[src/rtl/spi_slave_param_if.sv]
// rtl/spi_slave_param_if.sv - SPI pin and RAM-side signal bundle for spi_slave_param
interface spi_slave_param_if #(
  parameter int PAYLOAD_W = 8
);
  localparam int FRAME_W = PAYLOAD_W + 2;

  logic                 SS_n;
  logic                 MOSI;
  logic                 tx_valid;
  logic [PAYLOAD_W-1:0] tx_data;
  logic                 MISO;
  logic [FRAME_W-1:0]   rx_data;
  logic                 rx_valid;
  logic                 frame_err;
  logic                 busy;

  modport slave (
    input  SS_n, MOSI, tx_valid, tx_data,
    output MISO, rx_data, rx_valid, frame_err, busy
  );

  modport master (
    output SS_n, MOSI, tx_valid, tx_data,
    input  MISO, rx_data, rx_valid, frame_err, busy
  );
endinterface

[src/rtl/spi_slave_param.sv]
// rtl/spi_slave_param.sv - SPI slave front-end: frame deserialiser, RAM read-data serialiser
module spi_slave_param #(
  parameter int PAYLOAD_W = 8,
  parameter bit LSB_FIRST = 1'b0
) (
  input  logic             clk,
  input  logic             rst_n,
  spi_slave_param_if.slave bus
);
  localparam int FRAME_W = PAYLOAD_W + 2;
  localparam int CNT_W   = $clog2(FRAME_W + 1);
  localparam logic [CNT_W-1:0] RX_LAST = CNT_W'(FRAME_W - 1);
  localparam logic [CNT_W-1:0] TX_DONE = CNT_W'(PAYLOAD_W);
  localparam logic [CNT_W-1:0] CNT_ONE = CNT_W'(1);

  typedef enum logic [2:0] {
    IDLE    = 3'd0,
    RX      = 3'd1,
    WAIT_SS = 3'd2,
    TX_WAIT = 3'd3,
    TX      = 3'd4
  } state_e;

  state_e               state_q, state_d;
  logic [CNT_W-1:0]     cnt_q, cnt_d;
  logic [FRAME_W-2:0]   rx_sh_q, rx_sh_d;
  logic [FRAME_W-1:0]   rx_data_q, rx_data_d;
  logic [PAYLOAD_W-1:0] tx_sh_q, tx_sh_d;
  logic                 miso_q, miso_d;
  logic                 rx_valid_q, rx_valid_d;
  logic                 frame_err_q, frame_err_d;
  logic                 rd_pending_q, rd_pending_d;

  logic [FRAME_W-1:0]   rx_frame;
  logic [FRAME_W-2:0]   rx_shifted;
  logic [1:0]           rx_cmd;
  logic                 tx_load_bit;
  logic                 tx_cur_bit;
  logic [PAYLOAD_W-1:0] tx_load_sh;
  logic [PAYLOAD_W-1:0] tx_next_sh;

  // The frame as it would stand if the current MOSI bit were its last one.
  always_comb begin
    rx_frame    = LSB_FIRST ? {bus.MOSI, rx_sh_q} : {rx_sh_q, bus.MOSI};
    rx_shifted  = LSB_FIRST ? rx_frame[FRAME_W-1:1] : rx_frame[FRAME_W-2:0];
    rx_cmd      = rx_frame[FRAME_W-1 -: 2];
    tx_load_bit = LSB_FIRST ? bus.tx_data[0] : bus.tx_data[PAYLOAD_W-1];
    tx_cur_bit  = LSB_FIRST ? tx_sh_q[0] : tx_sh_q[PAYLOAD_W-1];
    tx_load_sh  = LSB_FIRST ? (bus.tx_data >> 1) : (bus.tx_data << 1);
    tx_next_sh  = LSB_FIRST ? (tx_sh_q >> 1) : (tx_sh_q << 1);
  end

  always_comb begin
    state_d      = state_q;
    cnt_d        = cnt_q;
    rx_sh_d      = rx_sh_q;
    rx_data_d    = rx_data_q;
    tx_sh_d      = tx_sh_q;
    miso_d       = 1'b0;
    rx_valid_d   = 1'b0;
    frame_err_d  = 1'b0;
    rd_pending_d = rd_pending_q;

    case (state_q)
      IDLE: begin
        cnt_d = '0;
        if (!bus.SS_n) begin
          rx_sh_d = rx_shifted;
          cnt_d   = CNT_ONE;
          state_d = RX;
        end
      end

      RX: begin
        if (bus.SS_n) begin
          frame_err_d = 1'b1;
          cnt_d       = '0;
          state_d     = IDLE;
        end else if (cnt_q == RX_LAST) begin
          rx_sh_d    = rx_shifted;
          rx_data_d  = rx_frame;
          rx_valid_d = 1'b1;
          cnt_d      = '0;
          state_d    = WAIT_SS;
          case (rx_cmd)
            2'b10: rd_pending_d = 1'b1;
            2'b11: begin
              if (rd_pending_q) begin
                state_d = TX_WAIT;
              end else begin
                frame_err_d = 1'b1;
              end
            end
            default: ;
          endcase
        end else begin
          rx_sh_d = rx_shifted;
          cnt_d   = cnt_q + CNT_ONE;
        end
      end

      WAIT_SS: begin
        cnt_d = '0;
        if (bus.SS_n) begin
          state_d = IDLE;
        end
      end

      TX_WAIT: begin
        if (bus.SS_n) begin
          frame_err_d = 1'b1;
          cnt_d       = '0;
          state_d     = IDLE;
        end else if (bus.tx_valid) begin
          tx_sh_d = tx_load_sh;
          miso_d  = tx_load_bit;
          cnt_d   = CNT_ONE;
          state_d = TX;
        end
      end

      TX: begin
        // An abort here keeps rd_pending so the host can retry the read-data frame.
        if (bus.SS_n) begin
          frame_err_d = 1'b1;
          cnt_d       = '0;
          state_d     = IDLE;
        end else if (cnt_q == TX_DONE) begin
          rd_pending_d = 1'b0;
          cnt_d        = '0;
          state_d      = WAIT_SS;
        end else begin
          miso_d  = tx_cur_bit;
          tx_sh_d = tx_next_sh;
          cnt_d   = cnt_q + CNT_ONE;
        end
      end

      default: begin
        cnt_d   = '0;
        state_d = IDLE;
      end
    endcase
  end

  always_ff @(posedge clk) begin
    if (!rst_n) begin
      state_q      <= IDLE;
      cnt_q        <= '0;
      rx_sh_q      <= '0;
      rx_data_q    <= '0;
      tx_sh_q      <= '0;
      miso_q       <= 1'b0;
      rx_valid_q   <= 1'b0;
      frame_err_q  <= 1'b0;
      rd_pending_q <= 1'b0;
    end else begin
      state_q      <= state_d;
      cnt_q        <= cnt_d;
      rx_sh_q      <= rx_sh_d;
      rx_data_q    <= rx_data_d;
      tx_sh_q      <= tx_sh_d;
      miso_q       <= miso_d;
      rx_valid_q   <= rx_valid_d;
      frame_err_q  <= frame_err_d;
      rd_pending_q <= rd_pending_d;
    end
  end

  assign bus.MISO      = miso_q;
  assign bus.rx_data   = rx_data_q;
  assign bus.rx_valid  = rx_valid_q;
  assign bus.frame_err = frame_err_q;
  assign bus.busy      = (state_q != IDLE);
endmodule

[src/flat_wrapper.sv]
// flat-port wrapper written by rule: the top's interface ports become plain ports
module spi_slave_param_flat 
#(
  parameter int PAYLOAD_W = 8,
  parameter bit LSB_FIRST = 1'b0
)
  (clk, rst_n, bus_SS_n, bus_MOSI, bus_tx_valid, bus_tx_data, bus_MISO, bus_rx_data, bus_rx_valid, bus_frame_err, bus_busy);
  spi_slave_param_if #(.PAYLOAD_W(PAYLOAD_W)) bus_i ();
  input  logic clk;
  input  logic rst_n;
  input wire logic [$bits(bus_i.SS_n)-1:0] bus_SS_n;
  input wire logic [$bits(bus_i.MOSI)-1:0] bus_MOSI;
  input wire logic [$bits(bus_i.tx_valid)-1:0] bus_tx_valid;
  input wire logic [$bits(bus_i.tx_data)-1:0] bus_tx_data;
  output wire logic [$bits(bus_i.MISO)-1:0] bus_MISO;
  output wire logic [$bits(bus_i.rx_data)-1:0] bus_rx_data;
  output wire logic [$bits(bus_i.rx_valid)-1:0] bus_rx_valid;
  output wire logic [$bits(bus_i.frame_err)-1:0] bus_frame_err;
  output wire logic [$bits(bus_i.busy)-1:0] bus_busy;
  assign bus_i.SS_n = bus_SS_n;
  assign bus_i.MOSI = bus_MOSI;
  assign bus_i.tx_valid = bus_tx_valid;
  assign bus_i.tx_data = bus_tx_data;
  assign bus_MISO = bus_i.MISO;
  assign bus_rx_data = bus_i.rx_data;
  assign bus_rx_valid = bus_i.rx_valid;
  assign bus_frame_err = bus_i.frame_err;
  assign bus_busy = bus_i.busy;
  spi_slave_param #(.PAYLOAD_W(PAYLOAD_W), .LSB_FIRST(LSB_FIRST)) u_core (.clk(clk), .rst_n(rst_n), .bus(bus_i));
endmodule
[config.mk]
export PLATFORM = ihp-sg13g2
export DESIGN_NAME = spi_slave_param_flat
export DESIGN_NICKNAME = d
export VERILOG_FILES = /design/src/rtl/spi_slave_param_if.sv /design/src/rtl/spi_slave_param.sv /design/src/flat_wrapper.sv
export SDC_FILE = /design/constraint.sdc
export NUM_CORES = 1
export LEC_CHECK = 0
export ABC_AREA = 1
export BUFFER_PORTS_ARGS = -buffer_cell sg13g2_buf_2
export CORE_ASPECT_RATIO = 1.75
export CORE_MARGIN = 18
export CORE_UTILIZATION = 30
export DETAILED_ROUTE_END_ITERATION = 7
export GPL_TIMING_DRIVEN = 0
export MAX_ROUTING_LAYER = Metal4
export PLACE_DENSITY_LB_ADDON = 0.2
export SKIP_CTS_REPAIR_TIMING = 1
export SLEW_MARGIN = 20
export SYNTH_ARGS = -nofsm -noshare
export SYNTH_HDL_FRONTEND = slang
export SYNTH_SLANG_ARGS = --single-unit
[constraint.sdc]
create_clock -name clk -period 1.2 [get_ports clk]
set_input_delay 0.18 -clock clk [delete_from_list [all_inputs] [get_ports clk]]
set_output_delay 0.18 -clock clk [all_outputs]
set_load 0.03 [all_outputs]
* After elaboration in Yosys (flattened, before gate mapping)
Index checks and enable logic that the tools add are counted.
** Word-level totals
- Memory bits (read-only) :: 0
- Input port bits :: 13
- Word-level logic and storage cells :: 88
- Flip-flop bits (word level) :: 38
- Bits in writable memories :: 0
- Latch bits :: 0
- Output and inout port bits :: 14
- Memories :: 0
** Cells by class
- Shifts and indexed selects :: 0
- Add/subtract/negate cells :: 1
- Reduce and logical (&&, ||, !) cells :: 12
- Multiply operators :: 0
- Div/mod/pow operators :: 0
- Equal/unequal tests :: 21
- Magnitude comparators :: 0
- Multiplexer cells :: 42
- Bitwise logic cells :: 3
** Operator list (number)
- 2-to-1 mux 8 bit :: 4
- 2-to-1 mux 3 bit :: 9
- 2-to-1 mux 4 bit :: 6
- 2-to-1 mux 1 bit :: 17
- one-hot mux 4 bit (4 select lines) :: 1
- one-hot mux 8 bit (2 select lines) :: 1
- one-hot mux 3 bit (5 select lines) :: 1
- != test 2 bit (second input constant) :: 7
- AND reduction 5 bit :: 2
- equality test 4 bit (second input constant) :: 2
- equality test 3 x 2 -> 1 bit (second input constant) :: 2
- != test 2 x 1 -> 1 bit (second input constant) :: 3
- != test 3 x 2 -> 1 bit (second input constant) :: 2
- one-hot mux 1 bit (2 select lines) :: 3
- AND reduction 6 bit :: 1
- adder 4 x 1 -> 4 bit (second input constant) :: 1
- equality test 2 bit (second input constant) :: 2
- nonzero test 2 bit :: 2
- OR reduction 2 bit :: 2
- equality test 3 x 1 -> 1 bit (second input constant) :: 1
- equality test 3 bit (second input constant) :: 1
- zero test 3 bit :: 1
- != test 3 bit (second input constant) :: 1
- NOT 1 bit :: 3
- 4 further kinds :: 4

* Logic depth before layout (Yosys ltp)
Gate-level depths: netlist of run 1.
- Word-level depth :: 5
- Gate-level depth with buffers :: 9
- Depth with buffers taken out :: 9

* Worst setup path before layout of run 1
Ideal clock, no wire load.
- Path type :: register to register
- Start :: register u_core.state_q[1]
- End :: register u_core.tx_sh_q[7]
- Setup time :: 0.119 ns
- Period minus slack after synthesis :: 0.988 ns
- Stages on the path, launching flop included :: 9
- Buffers on the path :: 1
- Setup slack :: 0.212 ns
- Data arrival time :: 0.868 ns
- Required time :: 1.081 ns
- Cell sequence :: dfrbpq_1 nand3_1 nor2_1 inv_2 nand2_2 and2_1 buf_8 nor2_2 nor2_2
** Between the ends
- Longest elaborated chain between the ends :: 3
- Elaborated cells between the ends (all ways) :: 9
- Those cells by class :: 6 x eq/ne; 1 x mux; 2 x reduce/logical
** Ends and longest elaborated chain
- start, declared :: RTL line spi_slave_param.sv:24 : state_e state_q, state_d;
- start signal, assigned :: RTL line spi_slave_param.sv:158 : state_q <= state_d;
- equality test 3 bit / equality test 3 x 2 -> 1 bit (equally long branches) :: RTL line spi_slave_param.sv:64 : case (state_q)
- != test 2 bit (no line) / nonzero test 2 bit (equally long branches)
- AND reduction 5 bit (no line)
- end signal, assigned :: RTL line spi_slave_param.sv:162 : tx_sh_q <= tx_sh_d;
- end, declared :: RTL line spi_slave_param.sv:28 : logic [PAYLOAD_W-1:0] tx_sh_q, tx_sh_d;
Parallel ways exist; a longest one is shown, timed or not.
A chain may end at the register's enable or synchronous reset.

* Final worst setup path of run 1
- Start :: register u_core.state_q[1]
- End :: register u_core.rx_data_q[6], in the netlist u_core.bus.rx_data[6]
** Between the ends
- Longest elaborated chain between the ends :: 2
** Ends and longest elaborated chain
- equality test 3 x 1 -> 1 bit :: RTL line spi_slave_param.sv:64
- AND reduction 3 bit (no line)
- end signal, assigned :: RTL line spi_slave_param.sv:161 : rx_data_q <= rx_data_d;
- end, declared :: RTL line spi_slave_param.sv:27 : logic [FRAME_W-1:0] rx_data_q, rx_data_d;
Every way passes these cells.

==> results.md, run 1 <==
- Peak VDD IR: 5980 uV
- Worst setup EP type: register
- Largest net degree at the start of global routing: 9
- Placement Cell Area: 4040 sq um
- Vias: 1617
- Mean Syn Cell Area: roughly 15 sq um
- Vias in the first global route: roughly 1700
- Crit-path max cell delay: 0.22 ns
- Die area: 21100 sq um
- Clock slew at reported path FFs: 0.03 ns
- Post-Syn Area: 3510 sq um
- H-tree Lvls: 3
- Total grt overflow: 0
- Critical path's most frequent cell: buf_4
- Clk_skew: 0.00212 ns
- Setup Viol. Count Final: 0
- Fmax: 896 MHz
- Hold Path Class: primary input to register
- Clk Latency, worst-skew pair: 0.17 ns
- Hold_ws: between 0.15 and 0.2 ns
- CTS tree: built
- Total of max-cap violations: 0
- Clk root buf: buf_8
- Core area: 11300 sq um
- Post-Synthesis Cells: 233
- DR WL/cell: 19.3 microns
- Tcrit/Tclk final: 93.1%
- Layout area overhead: 24.7%
- CP Buf/Inv Count: 4
- Critical Path Start Type: register
- Post-detail-place hpwl: about 5 mm
- Cell family contributing the most delay on the critical path: buffers and inverters
- CTS max path bufs: 2
- Drt drc: 0
- Footprint of the multi-input gates: 1420 sq um
- Share of cells above drive strength 1: between 20% and 30%
- N_taps: 0
- Row count: 37
- Fill cells: 770
- Max-slew violations: 0
- GR Util All Layers: 6.19%
- Total power: around 0.0034 W
- Final WL: 6.24 mm
- Die width: 118 microns
- Final Cell Area: 4370 sq um
- Synth Register Bits: 37
- Status: finished, final reports clean
- # diodes: 0
- Kind of critical path: register to register
- Crit-path max FO: 8
- Slowest CP cell: dfrbpq_2
- Critical path, cell by cell: inv_4 -> nand3_1 -> buf_4 -> nor2_2 -> nand2b_2 -> buf_4 -> buf_2 -> o21ai_1 -> a21oi_1
- Worst Path Required: 1.25 ns
- Die height: 179 microns
- Post-route antenna net violation count: 0
- Hold Fails Final Rpt: 0
- Dpl ws: -0.0960 ns
- Ports: 27
- Setup WS post-layout: 0.0834 ns
- Clk sink count: 37
- Power per cell area: 787 nW/um^2
- Drt first pass iters: 4
- Worst slew margin: 91.3%
- Worst-Margin Slew: 0.218 ns
- CTS buffer count: 9
- Final nets: between 300 and 400
- I/O Buffers: 25
- Initial antenna violation count: 0
- First-pass GRT wire length: roughly 9.9 mm
- Sequential fraction of the synthesis area: 51.7%
- Max-fanout violation count: 0
- Min cycle time layout: 1.12 ns
- Leakage: 448 nW
- Reg area: 1820 sq um
- Vias/cell: roughly 5
- RD Place Congestion: 0.596
- Yosys cell types: 25
- Initial DRC Count: 55
- Synth warn: 1
- Initial Util: just over 30%
- Critical Path AT: 1.17 ns
state kept, by name, summed over array words and instances (netlist names):
| signal | count |
|---|---|
| u_core.state_q | 3 |
| u_core.bus.rx_valid | 1 |
| u_core.bus.frame_err | 1 |
| u_core.rx_sh_q | 9 |
| u_core.cnt_q | 4 |
| u_core.bus.MISO | 1 |
| u_core.rd_pending_q | 1 |
| u_core.bus.rx_data | 10 |
| u_core.tx_sh_q | 7 |
area by class of cell:
type / instances / share of cell area (%)
Sequential cell: 37 / 41.6
Multi-Input combinational cell: 157 / 32.4
Timing Repair Buffer: 42 / 8.34
Tie cell: 37 / 6.14
Clock buffer: 9 / 4.86
Inverter: 28 / 3.82
Buffer: 10 / 2.49
Clock inverter: 3 / 0.374
final timing paths:
| path | slack, ns | end | start | cells after the start |
|---|---|---|---|---|
| min | 0.18 | u_core.rd_pending_q | rst_n | 3 |
| max | 0.08 | u_core.bus.rx_data[6] | u_core.state_q[1] | 9 |
| max reg2reg | 0.08 | u_core.bus.rx_data[6] | u_core.state_q[1] | 9 |
| min reg2reg | 0.28 | u_core.bus.rx_data[2] | u_core.bus.rx_data[2] | 2 |
per-stage QoR:
step	TNS, ns	utilization [%]	cells
floorplan	0	-	269
global placement	0	35.2	294
detailed placement	-0.662	35.6	301
CTS	-0.788	37.7	313
global route	-0.0192	38.5	323
finish	0	38.5	323
synth_stat cells, drive strengths merged:
| cell type | instances | area share (%) |
|---|---|---|
| xor2 | 1 | 0.41 |
| or4 | 1 | 0.41 |
| nor2 | 28 | 7.5 |
| nor3 | 5 | 1.7 |
| xnor2 | 1 | 0.41 |
| tiehi | 1 | 0.21 |
| and2 | 2 | 0.52 |
| buf | 10 | 3.1 |
| nand3 | 16 | 4.1 |
| o21ai | 21 | 5.4 |
| dfrbpq | 37 | 52 |
| nor2b | 10 | 2.6 |
| a21oi | 34 | 8.8 |
| inv | 28 | 4.8 |
| a21o | 1 | 0.36 |
| nand2b | 2 | 0.52 |
| nand2 | 35 | 7.5 |
placed cells by master, fill, tap and decap left out:
cell	count
nand2b_1	1
inv_1	27
and2_1	2
dfrbpq_2	3
nor3_2	2
nand2_2	2
inv_2	2
buf_2	32
nor2_2	16
nor2_1	12
nand2b_2	1
buf_8	10
dfrbpq_1	34
a21o_1	1
nand3_1	16
nor2b_1	10
nor3_1	3
xnor2_1	1
buf_4	3
nand2_1	33
buf_1	16
o21ai_1	21
xor2_1	1
inv_4	2
tiehi	37
a21oi_1	34
or4_1	1
per-layer routing:
metal / vias up / GRT usage [%] / wire length, microns
Metal2: 677 / 12.2 / 3670
Metal4: 0 / 0 / 126
Metal3: 20 / 6.35 / 2440
Metal1: 920 / - / -
Metal5: - / - / 0
power breakdown:
group / total, W / switching, W / internal (W)
Combinational: 0.000586 / 0.000349 / 0.000236
Clock: 0.000885 / 0.000328 / 0.000557
Sequential: 0.00197 / 0.0000886 / 0.00188
tightest hold or removal path, cell delays in order:
cell and delay [ns]:
buf_4 0.07, nand2_1 0.04, a21oi_1 0.03
logic make-up after synthesis:
logic type | count (synthesis) | synth area share, %
AO/OA/AOI/OAI | 56 | 14.6
XOR/XNOR | 2 | 0.828
buffers and inverters | 38 | 7.87
flip-flops | 37 | 51.7
other | 1 | 0.207
AND/OR/NAND/NOR | 99 | 24.8
(Power assumes the default switching activity.)
==> run 2, diff against run 1 <==
--- a/config.mk
+++ b/config.mk
@@ -7,9 +7,8 @@
 export LEC_CHECK = 0
 export ABC_AREA = 1
 export BUFFER_PORTS_ARGS = -buffer_cell sg13g2_buf_2
-export CORE_ASPECT_RATIO = 1.75
 export CORE_MARGIN = 18
-export CORE_UTILIZATION = 30
+export CORE_UTILIZATION = 57
 export DETAILED_ROUTE_END_ITERATION = 7
 export GPL_TIMING_DRIVEN = 0
 export MAX_ROUTING_LAYER = Metal4
==> results.md, run 2 (synthesis gave the netlist of run 1 again) <==
- Worst setup EP type: register
- Min cycle time layout: 1.15 ns (+0.0305 ns)
- Initial antenna violation count: 0 (unchanged)
- WL Metal3: 2.34 mm (-4.3%)
- WL Metal2: 3.17 mm (-14%)
- Final WL: 5.76 mm (-7.6%)
- Final nets: 331 (-1.2%)
- Max-slew violations: 0 (unchanged)
- Post-route antenna net violation count: 0 (unchanged)
- Critical Path Stages: 8 (-1)
- Row count: 20 (-46%)
- Power per cell area: 730 nW/um^2 (-7.2%)
- DR WL/cell: 18.1 microns (-6.5%)
- Hold Path Class: primary input to register
- FF-to-FF setup slack: 0.05 ns (-0.03 ns)
- Vias/cell: 5.19 (+3.8%)
- # diodes: 0 (unchanged)
- Crit-path max cell delay: 0.22 ns (about the same)
- Share of cells above drive strength 1: 21.6% (-0.97 points)
- R2R depth: 8 (-1)
- H-tree Lvls: 3 (unchanged)
- Total of max-cap violations: 0 (unchanged)
- Most common cell after layout, fill and taps aside: tiehi
- Critical Path AT: 1.24 ns (+0.07 ns)
- Initial DRC Count: 66 (+20%)
- Leakage: 121 nW (-73%)
- I/O Buffers: 25 (unchanged)
- Vias: 1657 (+2.5%)
- Worst r2r src: u_core.state_q[2]
- RD Place Congestion: 0.560 (-6.1%)
- Drt drc: 0 (unchanged)
- First-pass GRT wire length: 9.38 mm (-4.9%)
- Clk Latency, worst-skew pair: 0.22 ns (+0.05 ns)
- Fmax: 872 MHz (-2.7%)
- Cell family contributing the most delay on the critical path: simple AND/OR/NAND/NOR gates
- Reg-to-reg endpoint: u_core.bus.rx_data[7]
- Clock slew at reported path FFs: 0.04 ns (about the same)
- GR Util All Layers: 9.18% (+3.0 points)
- Routed wire length on Metal4: 252 microns (+100%)
- CTS max path bufs: 2 (unchanged)
- CTS buffer count: 9 (unchanged)
- GR Util Metal4: 0% (unchanged)
- Critical Path Start Type: register
- Clk sink count: 37 (unchanged)
- N_taps: 0 (unchanged)
- CP Buf/Inv Count: 3 (-1)
- Metal3 track demand over resource: 9.74% (+3.4 points)
- Worst slew margin: 92.4% (+1.1 points)
- Max-fanout violation count: 0 (unchanged)
- Max reg flops: 10 (unchanged)
- Peak VDD IR: 5950 uV (-0.56%)
- Die height: 114 microns (-36%)
- Hold_sp: rst_n
- Most frequent cells in the layout: 37 x tiehi, 34 x a21oi_1, 34 x dfrbpq_1, 33 x nand2_1, 30 x buf_2
- Hold path depth: 3 (unchanged)
- Clk root buf: buf_4
- Hold Fails Final Rpt: 0 (unchanged)
- Tcrit/Tclk final: 95.6% (+2.5 points)
- Hold Path End: u_core.rd_pending_q
- Ports: 27 (unchanged)
- Total grt overflow: 0 (unchanged)
- Critical path, cell by cell: inv_2 -> nand3_1 -> nor2_2 -> nand2b_1 -> buf_4 -> buf_2 -> o21ai_1 -> a21oi_1
- GR Layer Usage Metal2: 17.6% (+5.5 points)
- Initial Util: 59.6% (+29 points)
- Die width: 114 microns (-2.8%)
- Setup Viol. Count Final: 0 (unchanged)
- Slowest CP cell: dfrbpq_2
- Status: finished, final reports clean
- Layout area overhead: 21.1%
- Crit-path max FO: 8 (unchanged)
- Worst Path Required: 1.29 ns (+0.04 ns)
- Post-route setup TNS: 0 ns (unchanged)
- Largest net degree at the start of global routing: 9 (unchanged)
- Die area: 13100 sq um (-38%)
- Kind of critical path: register to register
- Drt first pass iters: 4 (unchanged)
- Total power: 0.00310 W (-9.9%)
- Clk_skew: 0.00436 ns (+0.00224 ns)
- CTS tree: built
- Vias in the first global route: 1678 (-0.71%)
- Top Usage Layer GRT: Metal2
- Worst-Margin Slew: 0.190 ns (-0.0276 ns)
- Core area: 5880 sq um (-48%)
- Post-detail-place hpwl: 4.48 mm (-9.4%)
[run 2: per-stage QoR]
stage | util, % | hold WS (ns) | setup slack, ns | area [sq um] | std cells
2_1_floorplan | - | 0.274 | 0.212 | 3770 | 269
3_3_place_gp | 67.9 | 0.275 | 0.0751 | 3990 | 294
3_5_place_dp | 68.8 | 0.279 | -0.0843 | 4040 | 301
4_1_cts | 71.3 | 0.112 | -0.113 | 4190 | 313
5_1_grt | 72.2 | 0.104 | -0.0178 | 4240 | 319
6_report | 72.2 | 0.122 | 0.0529 | 4240 | 319
[run 2: report_power, final]
| part | switching (W) | total (W) | internal (W) |
|---|---|---|---|
| Clock | 0.000272 | 0.000554 | 0.000282 |
| Combinational | 0.000360 | 0.000583 | 0.000224 |
| Sequential | 0.0000873 | 0.00196 | 0.00187 |
[run 2: area by class of cell]
| cell class | count | area [sq um] |
|---|---|---|
| sequential | 37 | 1820 |
| fill | 292 | 1630 |
| multi-input combinational | 157 | 1410 |
| timing repair buffer | 38 | 325 |
| tie | 37 | 269 |
| inverter | 28 | 167 |
| clock buffer | 9 | 131 |
| buffer | 10 | 109 |
| clock inverter | 3 | 16.3 |
[run 2: how the worst max path moves through the flow]
stage                                  from                     to  slack (ns)
final                     u_core.state_q[2]  u_core.bus.rx_data[7]        0.05
after global routing      u_core.state_q[2]  u_core.bus.rx_data[8]       -0.02
after CTS                 u_core.state_q[2]  u_core.bus.rx_data[7]       -0.11
after detailed placement  u_core.state_q[1]  u_core.bus.rx_data[7]       -0.08
after global placement    u_core.state_q[0]      u_core.tx_sh_q[1]        0.08
after floorplan           u_core.state_q[1]      u_core.tx_sh_q[7]        0.21
[run 2: layer usage]
layer / up-vias / part of all wire (%)
Metal3: 48 / 41
Metal4: 0 / 4.4
Metal2: 697 / 55
Metal5: - / 0
Metal1: 912 / -
[run 2: worst reg2reg max path, stage delays in order (launching register included)]
cell      delay [ns]
dfrbpq_2        0.22
inv_2           0.06
nand3_1         0.15
nor2_2          0.09
nand2b_1        0.11
buf_4           0.11
buf_2           0.12
o21ai_1         0.11
a21oi_1         0.06
==> run 3, diff against run 2 <==
--- a/config.mk
+++ b/config.mk
@@ -7,6 +7,7 @@
 export LEC_CHECK = 0
 export ABC_AREA = 1
 export BUFFER_PORTS_ARGS = -buffer_cell sg13g2_buf_2
+export CORE_ASPECT_RATIO = 1.25
 export CORE_MARGIN = 18
 export CORE_UTILIZATION = 57
 export DETAILED_ROUTE_END_ITERATION = 7
==> results.md, run 3 (synthesis gave the netlist of run 1 again) <==
- Post-route antenna net violation count: 0 (unchanged)
- Initial DRC Count: 112 (+70%)
- Most common cell after layout, fill and taps aside: tiehi
- Power per cell area: 725 nW/um^2 (-0.72%)
- Die width: 106 microns (-7.2%)
- Crit-path max FO: 8 (unchanged)
- Most frequent cells in the layout: 37 x tiehi, 35 x dfrbpq_1, 34 x a21oi_1, 33 x nand2_1, 30 x buf_2
- Clk Latency, worst-skew pair: 0.23 ns (about the same)
- GR Util Metal4: 0% (unchanged)
- Final WL: 6.02 mm (+4.4%)
- Vias in the first global route: 1620 (-3.5%)
- Peak VDD IR: 7660 uV (+29%)
- Critical Path Start Type: register
- Tcrit/Tclk final: 94.8% (-0.83 points)
- Drt drc: 0 (unchanged)
- Ports: 27 (unchanged)
- Fmax: 879 MHz (+0.88%)
- CTS max path bufs: 2 (unchanged)
- Vias: 1730 (+4.4%)
- Max-fanout violation count: 0 (unchanged)
- Hold Path Class: primary input to register
- CTS buffer count: 9 (unchanged)
- Reg-to-reg endpoint: u_core.tx_sh_q[2]
- Initial antenna violation count: 0 (unchanged)
- Setup Viol. Count Final: 0 (unchanged)
- Top Usage Layer GRT: Metal2
- Metal3 track demand over resource: 9.06% (-0.68 points)
- Layout area overhead: 22.7%
- Max-slew violations: 0 (unchanged)
- Worst-Margin Slew: 0.201 ns (+0.0106 ns)
- Worst slew margin: 92.0% (-0.42 points)
- Max reg flops: 10 (unchanged)
- Die area: 13100 sq um (+0.27%)
- Post-detail-place hpwl: 4.45 mm (-0.59%)
- Share of cells above drive strength 1: 21.5% (-0.16 points)
- Fill cells: 297 (+1.7%)
- Largest net degree at the start of global routing: 9 (unchanged)
- I/O Buffers: 25 (unchanged)
- Worst r2r src: u_core.state_q[1]
- H-tree Lvls: 3 (unchanged)
- Worst setup EP type: register
- Hold path depth: 3 (unchanged)
- Post-route setup TNS: 0 ns (unchanged)
- Clk_skew: 0.00933 ns (+0.00497 ns)
- # diodes: 0 (unchanged)
- Drt first pass iters: 4 (unchanged)
- Total grt overflow: 0 (unchanged)
- Core area: 5790 sq um (-1.5%)
- N_taps: 0 (unchanged)
- RD Place Congestion: 0.610 (+9.0%)
- CTS tree: built
- Final nets: 338 (+2.1%)
- Row count: 22 (+10%)
- Min cycle time layout: 1.14 ns (-0.00998 ns)
- Status: finished, final reports clean
- Initial Util: 60.6% (+0.93 points)
- FF-to-FF setup slack: 0.06 ns (about the same)
- GR Layer Usage Metal2: 17.5% (-0.092 points)
- First-pass GRT wire length: 9.32 mm (-0.69%)
- Hold Fails Final Rpt: 0 (unchanged)
- Total power: 0.00312 W (+0.64%)
- GR Util All Layers: 8.88% (-0.30 points)
- Vias/cell: 5.31 (+2.2%)
- Die height: 124 microns (+8.1%)
- Clk root buf: buf_4
- Leakage: 110 nW (-9.1%)
- R2R depth: 9 (+1)
- Clk sink count: 37 (unchanged)
- DR WL/cell: 18.5 microns (+2.1%)
- Total of max-cap violations: 0 (unchanged)
- Hold_sp: rst_n
- Hold Path End: u_core.rd_pending_q
- Kind of critical path: register to register
- Clock slew at reported path FFs: 0.04 ns (about the same)
- Worst Path Required: 1.30 ns (about the same)
- Critical Path AT: 1.24 ns (about the same)
[run 3: area by class of cell]
| type | count | area, sq um | area share [%] |
|---|---|---|---|
| Inverter | 28 | 167 | 3.88 |
| Clock buffer | 9 | 131 | 3.04 |
| Buffer | 10 | 109 | 2.53 |
| Multi-Input combinational cell | 157 | 1420 | 33.0 |
| Sequential cell | 37 | 1820 | 42.2 |
| Clock inverter | 3 | 16.3 | 0.380 |
| Tie cell | 37 | 269 | 6.24 |
| Timing Repair Buffer | 45 | 376 | 8.73 |
[run 3: worst max path at each step]
stage | cells past startpoint | startpoint | to
floorplan | 8 | u_core.state_q[1] | u_core.tx_sh_q[7]
global placement | 9 | u_core.state_q[1] | u_core.tx_sh_q[6]
detailed placement | 7 | u_core.state_q[0] | u_core.bus.rx_data[8]
CTS | 7 | u_core.state_q[0] | u_core.bus.rx_data[8]
global route | 8 | u_core.state_q[2] | u_core.tx_sh_q[1]
finish | 9 | u_core.state_q[1] | u_core.tx_sh_q[2]
[run 3: critical path, cell delays in order, from the launching register on]
cell and delay, ns:
dfrbpq_2 0.23, inv_4 0.05, nand3_1 0.18, nor2_2 0.13
nand2_2 0.07, nand2_2 0.07, and2_1 0.11, buf_8 0.09
nor2_2 0.04, nor2_2 0.05
[run 3: where the power goes]
| part | switching, W | internal (W) | total [W] |
|---|---|---|---|
| logic | 0.000358 | 0.000233 | 0.000591 |
| registers | 0.0000888 | 0.00187 | 0.00196 |
| clock network | 0.000283 | 0.000282 | 0.000565 |
[run 3: stage by stage]
stage	cell area, sq um	std cells	worst slack [ns]	util [%]	hold WS [ns]
final	4300	326	0.0629	74.3	0.124
after global routing	4300	326	-0.00281	74.3	0.109
after CTS	4190	313	-0.0866	72.4	0.121
after detailed placement	4040	301	-0.0615	69.9	0.277
after global placement	3990	294	0.0333	69.0	0.275
after floorplan	3770	269	0.212	-	0.274
[run 3: routing by layer]
layer / share of wire [%] / wire, microns
Metal2: 58 / 3460
Metal3: 38 / 2300
Metal4: 4.3 / 256
Metal5: 0 / 0
